[src/rtl/dm_access_ctrl.sv]
// Load/store sequencer driving the 1024x16 data memory with registered we_DM/addrDM/dataDM.
// Latency accept->resp_valid: store 3+WE_CYCLES, load 2+RD_WAIT, out-of-range 1 cycle.
// Backpressure: req_ready high only in IDLE; req_valid while busy is ignored and must be held.
module dm_access_ctrl #(
    parameter int MEM_WORDS = 1024,
    parameter int WE_CYCLES = 1,
    parameter int RD_WAIT   = 2
) (
    input  logic        clk,
    input  logic        rst_n,
    input  logic        req_valid,
    output logic        req_ready,
    input  logic        req_we,
    input  logic [15:0] req_addr,
    input  logic [15:0] req_wdata,
    output logic        resp_valid,
    output logic [15:0] resp_rdata,
    output logic        resp_err,
    output logic        busy,
    output logic        we_DM,
    output logic [15:0] addrDM,
    output logic [15:0] dataDM,
    input  logic [15:0] outDM
);

    localparam int CNT_MAX = (WE_CYCLES > RD_WAIT) ? WE_CYCLES : RD_WAIT;
    localparam int CW      = $clog2(CNT_MAX + 1);
    localparam logic [16:0] MEM_LIMIT = 17'(MEM_WORDS);

    typedef enum logic [2:0] {
        IDLE,
        SETUP,
        WSTROBE,
        WHOLD,
        RWAIT,
        RESP
    } state_t;

    state_t        state;
    logic          op_we;
    logic [CW-1:0] cnt;
    logic          addr_bad;

    // Compare on 17 bits so the full 16-bit address is checked without wrap.
    assign addr_bad = ({1'b0, req_addr} >= MEM_LIMIT);

    always_ff @(posedge clk or negedge rst_n) begin
        if (!rst_n) begin
            state      <= IDLE;
            op_we      <= 1'b0;
            cnt        <= '0;
            req_ready  <= 1'b1;
            busy       <= 1'b0;
            resp_valid <= 1'b0;
            resp_rdata <= '0;
            resp_err   <= 1'b0;
            we_DM      <= 1'b0;
            addrDM     <= '0;
            dataDM     <= '0;
        end else begin
            resp_valid <= 1'b0;
            case (state)
                IDLE: begin
                    if (req_valid && req_ready) begin
                        req_ready <= 1'b0;
                        busy      <= 1'b1;
                        op_we     <= req_we;
                        if (addr_bad) begin
                            // Rejected requests never touch the memory pins.
                            state      <= RESP;
                            resp_valid <= 1'b1;
                            resp_err   <= 1'b1;
                            resp_rdata <= '0;
                        end else begin
                            state  <= SETUP;
                            addrDM <= req_addr;
                            if (req_we) begin
                                dataDM <= req_wdata;
                            end
                        end
                    end
                end
                SETUP: begin
                    if (op_we) begin
                        we_DM <= 1'b1;
                        cnt   <= CW'(WE_CYCLES - 1);
                        state <= WSTROBE;
                    end else begin
                        cnt   <= CW'(RD_WAIT - 1);
                        state <= RWAIT;
                    end
                end
                WSTROBE: begin
                    if (cnt == '0) begin
                        we_DM <= 1'b0;
                        state <= WHOLD;
                    end else begin
                        cnt <= cnt - CW'(1);
                    end
                end
                WHOLD: begin
                    resp_valid <= 1'b1;
                    resp_err   <= 1'b0;
                    state      <= RESP;
                end
                RWAIT: begin
                    if (cnt == '0) begin
                        resp_rdata <= outDM;
                        resp_err   <= 1'b0;
                        resp_valid <= 1'b1;
                        state      <= RESP;
                    end else begin
                        cnt <= cnt - CW'(1);
                    end
                end
                RESP: begin
                    req_ready <= 1'b1;
                    busy      <= 1'b0;
                    state     <= IDLE;
                end
                default: begin
                    we_DM     <= 1'b0;
                    req_ready <= 1'b1;
                    busy      <= 1'b0;
                    state     <= IDLE;
                end
            endcase
        end
    end

endmodule

[config.mk]
export PLATFORM = asap7
export DESIGN_NAME = dm_access_ctrl
export DESIGN_NICKNAME = d
export VERILOG_FILES = /design/src/rtl/dm_access_ctrl.sv
export SDC_FILE = /design/constraint.sdc
export NUM_CORES = 1
export LEC_CHECK = 0
export BUFFER_PORTS_ARGS = -buffer_cell BUFx2_ASAP7_75t_R
export CAP_MARGIN = 0
export CORE_UTILIZATION = 35
export CORNER = TC
export DETAILED_ROUTE_END_ITERATION = 7
export PLACE_DENSITY = 0.68
export SLEW_MARGIN = 20
export SYNTH_ARGS = -nofsm -noshare
export SYNTH_HDL_FRONTEND = slang
export SYNTH_SLANG_ARGS = --single-unit
export TNS_END_PERCENT = 5
[constraint.sdc]
# times in ps, capacitances in fF
create_clock -name clk -period 570 [get_ports clk]
set_input_delay 114 -clock clk [delete_from_list [all_inputs] [get_ports clk]]
set_output_delay 114 -clock clk [all_outputs]
set_load 2 [all_outputs]
After elaboration in Yosys (flattened, before gate mapping)
Index checks and enable logic that the tools add are counted.
{"block": "op_classes", "mux": 27, "reduce_logical": 18, "bitwise": 3, "n_eq_ne": 11, "order_cmp": 1, "addsub": 1}
{"operator": "16-bit 2-to-1 mux", "n": 3}
{"operator": "16-bit case mux with 2 select lines", "n": 1}
{"operator": "16-bit by 11-bit >= comparator with 1-bit output, second input constant", "n": 1}
{"operator": "3-bit 2-to-1 mux", "n": 5}
{"operator": "3-bit case mux with 5 select lines", "n": 1}
{"operator": "2-bit != test, second input constant", "n": 6}
{"operator": "4-bit AND reduction", "n": 3}
{"operator": "1-bit 2-to-1 mux", "n": 10}
{"operator": "1-bit case mux with 3 select lines", "n": 3}
{"operator": "3-bit AND reduction", "n": 3}
{"operator": "4-bit OR reduction", "n": 2}
{"operator": "3-bit by 2-bit equality test with 1-bit output, second input constant", "n": 2}
{"operator": "3-bit equality test, second input constant", "n": 2}
{"operator": "2-bit AND reduction", "n": 3}
{"operator": "1-bit case mux with 2 select lines", "n": 2}
{"operator": "2-bit case mux with 2 select lines", "n": 1}
{"operator": "2-bit nonzero test", "n": 2}
{"operator": "3-bit by 1-bit equality test with 1-bit output, second input constant", "n": 1}
{"operator": "3-bit zero test", "n": 1}
{"operator": "1-bit NOT", "n": 3}
{"operator": "3-bit nonzero test", "n": 1}
{"operator": "2-bit zero test", "n": 1}
{"operator": "2-bit 2-to-1 mux", "n": 1}
{"operator": "2-bit OR reduction", "n": 1}
{"operator": "2 further kinds", "n": 2}
{"block": "totals", "in_bits": 52, "reg_bits": 59, "elab_cells": 72, "output_inout_bits": 53}

Depth between registers and ports, before layout
Gate-level depths: netlist of run 1.
{"block": "logic_depth", "word_depth": 4, "ltp_mapped": 6, "mapped_depth_nobuf": 5}

Worst setup path before layout of run 1
OpenSTA, ideal clock, no wires.
{"block": "synth_path", "path_type": "input to register", "startpoint": "input req_addr[10]", "endpoint": "register resp_rdata[10]", "t_required_ps": 543.1, "slack_ps": 273.4, "cell_stages": 6, "setup_ps": 26.9, "n_path_buf": 1, "arrival_time_ps": 269.7, "cell_sequence": "OR4x1 OR2x2 NAND2x1 NAND2x2 BUFx6f OAI21x1"}
{"block": "synth_between", "elab_chain_len": 3}
{"element": "start: declaration", "line": "14", "text": "input logic [15:0] req_addr,"}
{"element": "16-bit by 11-bit >= comparator with 1-bit output", "line": "45", "text": "assign addr_bad = ({1'b0, req_addr} >= MEM_LIMIT);"}
{"element": "2-bit != test (no source line)"}
{"element": "4-bit AND reduction (no source line)"}
{"element": "end signal: assignment", "line": "108", "text": "resp_rdata <= outDM;"}
{"element": "end: declaration", "line": "17", "text": "output logic [15:0] resp_rdata,"}
No other way between the ends.
A chain may end at the register's enable or synchronous reset.

Final worst setup path of run 1
{"block": "layout_path", "startpoint": "register state[1]", "endpoint": "register dataDM[6]"}
{"block": "layout_between", "elab_chain_len": 2}
{"element": "start: declaration", "line": "39", "text": "state_t state;"}
{"element": "start signal: assignment", "line": "49", "text": "state <= IDLE;"}
{"element": "start signal: assignment", "line": "70", "text": "state <= RESP;"}
{"element": "start signal: assignment", "line": "75", "text": "state <= SETUP;"}
{"element": "3-bit zero test", "line": "62", "text": "case (state)"}
{"element": "4-bit AND reduction (no source line)"}
{"element": "end signal: assignment", "line": "78", "text": "dataDM <= req_wdata;"}
{"element": "end: declaration", "line": "22", "text": "output logic [15:0] dataDM,"}
No other way between the ends.

==> flow_summary.toml, run 1 <==
[placement]
half_perimeter_wire_length_after_placement_um = 636
place.detailed.instances = 526
placer_congestion = 0.536
detailed_place.area_um2 = 53.0
port_buffers = 104
setup_ws_pre_cts_ps = 253

[synthesis]
yosysUniqueCellTypes = 27
seq_area_frac_synth = 0.541
cells_taking_the_most_area_after_synthesis = "DFFASRHQNx1_ASAP7_75t_R 54%, INVx1_ASAP7_75t_R 8.4%, NOR2x1_ASAP7_75t_R 7.4%"
number_of_storage_elements_in_the_synthesis_netlist = 59
synth_compound_area_frac = 0.159
most_instantiated_flip_flop_cell_in_the_synthesis_netlist = "DFFASRHQNx1_ASAP7_75t_R"
avgSynthCellArea_um2 = 0.140
ys.warnings.count = 1
synth_adder_area_share = 0
ys_async_sr_fraction = 1.00
syn_area_um2 = 41.4
synth_largest_area_cell = "DFFASRHQNx1_ASAP7_75t_R"
synth_cells = 295
combinational_family_with_the_most_area_after_synthesis = "simple AND/OR/NAND/NOR gates"
synthXorXnorAreaFrac = 0.00388
post-synth-top-area-fraction = 0.541
simple_gate_share_of_the_synthesized_area = 0.179

[worst_setup_path]
worstSetupStartpoint = "state[1]"
cp_max_stage_cell = "DFFASRHQNx1_ASAP7_75t_R"
setup.worst_path.start_class = "register"
r2r-end = "dataDM[6]"
timing.critical_path.buf_inv = 0
criticalPathCategory = "reg -> reg"
critical-path-max-stage-delay_ps = 103
critPathArrivalTime_ps = 354
r2r.worst_path.cells = 5
worstPathCellList = "AND3x4 > AND3x4 > AND3x4 > NOR2x1 > AO21x2"
path_common_cell = "AND3x4_ASAP7_75t_R"
r2r-start = "state[1]"
critical_path.max_fanout = 32
ff2ff_setup_slack_ps = 259
cp_data_required_time_ps = 613
worst_path_dominant_cell_family = "simple AND/OR/NAND/NOR gates"
worstSetupEndpointType = "register"

[detailed_routing]
firstDrtPassIters = 4
wirelength_um = 814
drtAntennaViolNets = 0
wl_per_cell_um = 1.50
detail_route.vias_per_cell = 5.52
via_count = 2993
route.detailed.drc = 0
drt-initial-drc-count = 92

[floorplan]
placement_rows = 39
starting_utilization_of_the_core_area = 0.364
area_of_the_die_um2 = 166
design.core.area_um2 = 114
die_height_um = 12.9
ioPinCount = 105
die_width_um = 12.9

[flow_run]
max_cap_violations = 0

[sta]
finalCriticalPeriod_ps = 311
finalSetupViolCount = 0
final_critical_path_setup_slack_ps = 259
fin_worst_skew_ps = 3.25
final_min_period_over_clock_period = 0.545
tightest_slew_ps = 126
final.hold.worst_slack_ps = 56.1
rsz_0062_raised_after_global_routing = "false"
final.setup.tns_ps = 0
finalMaxSlewViolations = 0
relSlewSlack = 0.605
timing.final.hold_violations = 0
fmax_mhz = 3220

[final_layout]
areaGrowthSynthToFinish_pct = 32.7
finish.instance_area_um2 = 54.9
post_layout_nonfiller_instances = 542
final_util = 0.483
final_nets = 511
number_of_inserted_filler_cells_in_the_final_layout = 622
fraction_of_layout_cells_with_a_size_suffix_above_1 = 0.330
n_antenna_cell = 0

[power_and_ir_drop]
post-layout-total-power_uw = 458
power_density_nw_per_um2 = 8340
share_clk_of_total_power = 0.223
leakage_nw = 41.7
share_seq_of_total_power = 0.379
comb_power_share = 0.398
vdd_drop_max_v = 0.00295
switch_share = 0.372
power_report.internal_total_uw = 288
switchingPower_uw = 170

[grt]
wire_length_of_the_first_global_routing_pass_um = 1330
first_global_vias = 2947
global_route.usage.m2 = 0.138
groute.usage.overall = 0.0617
grtUsagem3 = 0.110
largest_net_degree_at_the_start_of_global_routing = 33
grt_remaining_overflow = 0
busiest_layer_in_global_routing = "M2"
grt_use_m4 = 0.0307

[hold_path]
min_path_cells = 1
worst_hold_startpoint = "resp_rdata[2]"
worst_hold_path_type = "reg -> reg"
hold_path_end = "resp_rdata[2]"

[clock_tree]
post_cts_setup_driven_buffer_insertion_count = 0
root_buffer = "BUFx4_ASAP7_75t_R"
hold_buffers = 0
cts.clk_slew.worst_paths_ps = 20
worstSkewPairLatency_ps = 60
cts.sink_count = 59
cts_htree_levels = 3
tritoncts = "done"
cts_buffer_depth = 2
cts_buffers = 9
cts.repair.resized = 0

[outcome]
run_status = "complete, no violations"
-- worst max path at each step --
stage / to / slack (ps) / depth (start not counted)
final: dataDM[6] / 259 / 5
after floorplan: resp_rdata[10] / 273 / 6
after global routing: resp_rdata[4] / 249 / 5
after global placement: resp_rdata[9] / 254 / 6
after CTS: resp_rdata[1] / 261 / 5
after detailed placement: resp_rdata[0] / 253 / 6
-- power groups by stage --
| stage | Sequential [mW] | Combinational, mW | Clock [mW] |
|---|---|---|---|
| detailed placement | 0.177 | 0.183 | 0 |
| finish | 0.173 | 0.182 | 0.102 |
| global placement | 0.176 | 0.180 | 0 |
| CTS | 0.174 | 0.183 | 0.104 |
| global route | 0.176 | 0.193 | 0.108 |
| floorplan | 0.167 | 0.155 | 0 |
-- logic make-up after synthesis --
logic type,after synthesis
AOI/OAI and AO/OA,65
and+or+nand+nor,79
other,1
buffers and inverters,90
DFF,59
xor gates and xnor gates,1
-- layout by cell type (no fill, tap or decap) --
cell type,instances
AND2x2_ASAP7_75t_R,5
AND2x4_ASAP7_75t_R,1
AND3x1_ASAP7_75t_R,3
AND3x4_ASAP7_75t_R,3
AND4x1_ASAP7_75t_R,1
AO21x1_ASAP7_75t_R,27
AO21x2_ASAP7_75t_R,9
AO22x1_ASAP7_75t_R,1
AO32x1_ASAP7_75t_R,2
AOI21x1_ASAP7_75t_R,2
BUFx10_ASAP7_75t_R,2
BUFx12_ASAP7_75t_R,1
BUFx16f_ASAP7_75t_R,1
BUFx2_ASAP7_75t_R,105
BUFx4_ASAP7_75t_R,9
BUFx8_ASAP7_75t_R,2
DFFASRHQNx1_ASAP7_75t_R,59
INVx1_ASAP7_75t_R,79
INVx4_ASAP7_75t_R,2
NAND2x1_ASAP7_75t_R,7
NAND2x2_ASAP7_75t_R,1
NOR2x1_ASAP7_75t_R,35
OA211x2_ASAP7_75t_R,2
OA21x2_ASAP7_75t_R,6
OAI21x1_ASAP7_75t_R,16
OR2x2_ASAP7_75t_R,3
OR3x1_ASAP7_75t_R,18
OR4x1_ASAP7_75t_R,2
TIEHIx1_ASAP7_75t_R,59
XOR2x2_ASAP7_75t_R,1
-- synthesized netlist by cell type (2+ instances only) --
master and number:
AND2x2_ASAP7_75t_R 5, AND3x1_ASAP7_75t_R 3, AND3x4_ASAP7_75t_R 3, AO21x1_ASAP7_75t_R 27
AO21x2_ASAP7_75t_R 9, AO32x1_ASAP7_75t_R 2, AOI21x1_ASAP7_75t_R 2, BUFx2_ASAP7_75t_R 3
BUFx3_ASAP7_75t_R 3, BUFx6f_ASAP7_75t_R 4, DFFASRHQNx1_ASAP7_75t_R 59, INVx1_ASAP7_75t_R 79
NAND2x1_ASAP7_75t_R 7, NOR2x1_ASAP7_75t_R 35, OA211x2_ASAP7_75t_R 2, OA21x2_ASAP7_75t_R 6
OAI21x1_ASAP7_75t_R 16, OR2x2_ASAP7_75t_R 3, OR3x1_ASAP7_75t_R 18, OR4x1_ASAP7_75t_R 2
-- flip-flops by register name (all words and copies together), names as in the netlist --
name	count
resp_valid	1
dataDM	16
we_DM	1
state	3
resp_err	1
addrDM	16
req_ready	1
resp_rdata	16
busy	1
cnt	2
op_we	1
-- per-layer routing --
layer	vias up	routed length, um	share of wire
M1	1168	-	-
M5	2	47	0.058
M3	178	346	0.43
M2	1592	322	0.40
M6	0	0	0
M7	-	0	0
M4	53	98	0.12
-- area by class of cell --
| type | instances | area (um2) | share of cell area |
|---|---|---|---|
| sequential | 59 | 22.4 | 0.407 |
| multi-input combinational | 145 | 14.2 | 0.258 |
| timing repair buffer | 106 | 8.14 | 0.148 |
| inverter | 79 | 3.46 | 0.0629 |
| tie | 59 | 2.58 | 0.0470 |
| tap | 78 | 2.27 | 0.0414 |
| clock buffer | 14 | 1.75 | 0.0319 |
| clock inverter | 2 | 0.175 | 0.00319 |
No activity file was read; power rests on OpenSTA's default activity.
==> run 2: changes to the inputs <==
PLACE_DENSITY = 0.7   (was 0.68)
clock period = 280 ps   (was 570 ps; I/O delays follow)
==> flow_summary.toml, run 2 (synthesis gave the netlist of run 1 again) <==
[outcome]
run_status = "complete, no violations"

[placement]
detailed_place.area_um2 = 53.1
port_buffers = 104
half_perimeter_wire_length_after_placement_um = 651
setup_ws_pre_cts_ps = 4.48
placer_congestion = 0.608

[detailed_routing]
drt-initial-drc-count = 54
via_count = 3019
firstDrtPassIters = 6
wirelength_um = 826
drtAntennaViolNets = 0
route.detailed.drc = 0
wl_per_cell_um = 1.51
detail_route.vias_per_cell = 5.51

[grt]
grtUsagem3 = 0.108
global_route.usage.m2 = 0.133
largest_net_degree_at_the_start_of_global_routing = 33
wire_length_of_the_first_global_routing_pass_um = 1340
busiest_layer_in_global_routing = "M2"
groute.usage.overall = 0.0628
first_global_vias = 2928
grt_use_m4 = 0.0416
grt_remaining_overflow = 0

[power_and_ir_drop]
vdd_drop_max_v = 0.00591
leakage_nw = 41.6
power_density_nw_per_um2 = 17000

[worst_setup_path]
setup.worst_path.start_class = "register"
worstPathCellList = "AND3x4 > AND3x4 > AND3x4 > NOR2x1 > AO21x2"
cp_data_required_time_ps = 322
criticalPathCategory = "reg -> reg"
cp_max_stage_cell = "DFFASRHQNx1_ASAP7_75t_R"
critPathArrivalTime_ps = 315
timing.critical_path.buf_inv = 0
worst_path_depth = 5
path_common_cell = "AND3x4_ASAP7_75t_R"
worst_path_dominant_cell_family = "simple AND/OR/NAND/NOR gates"
worstSetupEndpointType = "register"
r2r.worst_path.cells = 5
critical-path-max-stage-delay_ps = 81
critical_path.max_fanout = 32

[sta]
timing.final.hold_violations = 0
final_min_period_over_clock_period = 0.974
tightest_slew_ps = 112
fmax_mhz = 3670
relSlewSlack = 0.651
finalSetupViolCount = 0
rsz_0062_raised_after_global_routing = "false"
final.setup.tns_ps = 0
finalCriticalPeriod_ps = 273
final_critical_path_setup_slack_ps = 7.41
finalMaxSlewViolations = 0
final.hold.worst_slack_ps = 13.9
fin_worst_skew_ps = 3.82

[clock_tree]
root_buffer = "BUFx4_ASAP7_75t_R"
cts_buffer_depth = 2
post_cts_setup_driven_buffer_insertion_count = 0
cts.repair.resized = 0
cts.clk_slew.worst_paths_ps = 20
tritoncts = "done"
cts_buffers = 9
cts_htree_levels = 3
worstSkewPairLatency_ps = 60
hold_buffers = 0
cts.sink_count = 59

[hold_path]
worst_hold_path_type = "in -> reg"
min_path_cells = 2

[floorplan]
starting_utilization_of_the_core_area = 0.364
die_height_um = 12.9
die_width_um = 12.9
ioPinCount = 105
placement_rows = 39
area_of_the_die_um2 = 166
design.core.area_um2 = 114

[final_layout]
most-common-layout-cells = "107 x BUFx2_ASAP7_75t_R, 79 x INVx1_ASAP7_75t_R, 59 x DFFASRHQNx1_ASAP7_75t_R, 59 x TIEHIx1_ASAP7_75t_R, 35 x NOR2x1_ASAP7_75t_R"
largest_registers = "addrDM x16, dataDM x16, resp_rdata x16"
areaGrowthSynthToFinish_pct = 32.7
n_antenna_cell = 0
final_common_cell = "BUFx2_ASAP7_75t_R"
fraction_of_layout_cells_with_a_size_suffix_above_1 = 0.338
final_nets = 518
finish.instance_area_um2 = 54.9
final_util = 0.483

[flow_run]
max_cap_violations = 0
## run 2: area by class of cell
| cell class | count | area (um2) |
|---|---|---|
| clock buffers | 14 | 1.62 |
| clock inverters | 1 | 0.0729 |
| inverters | 79 | 3.46 |
| fillers | 587 | 58.8 |
| flip-flops and latches | 59 | 22.4 |
| multi-input cells | 145 | 14.2 |
| well taps | 78 | 2.27 |
| repair buffers | 113 | 8.35 |
| tie cells | 59 | 2.58 |
## run 2: per-layer routing
metal | wire [um] | vias up
M7 | 0 | -
M6 | 0 | 0
M5 | 48 | 0
M4 | 115 | 56
M3 | 354 | 186
M2 | 307 | 1596
M1 | - | 1181
## run 2: final timing paths
kind	start	slack [ps]	end
worst max register to register	state[0]	7	dataDM[4]
max in group asynchronous	rst_n	172	we_DM
worst min-delay path	req_wdata[1]	14	dataDM[1]
worst min register to register	resp_rdata[13]	57	resp_rdata[13]
min in group asynchronous	rst_n	15	dataDM[15]
worst max-delay path	state[0]	7	dataDM[4]
## run 2: per-stage QoR
step / total power, mW / cells
after global routing: 0.968 / 548
after CTS: 0.937 / 547
after global placement: 0.744 / 532
after detailed placement: 0.749 / 532
final: 0.931 / 548
after floorplan: 0.655 / 353
## run 2: power breakdown
| part | switching (mW) | internal [mW] |
|---|---|---|
| clock network | 0.0857 | 0.104 |
| logic | 0.217 | 0.183 |
| registers | 0.0444 | 0.297 |
| total | 0.347 | 0.584 |
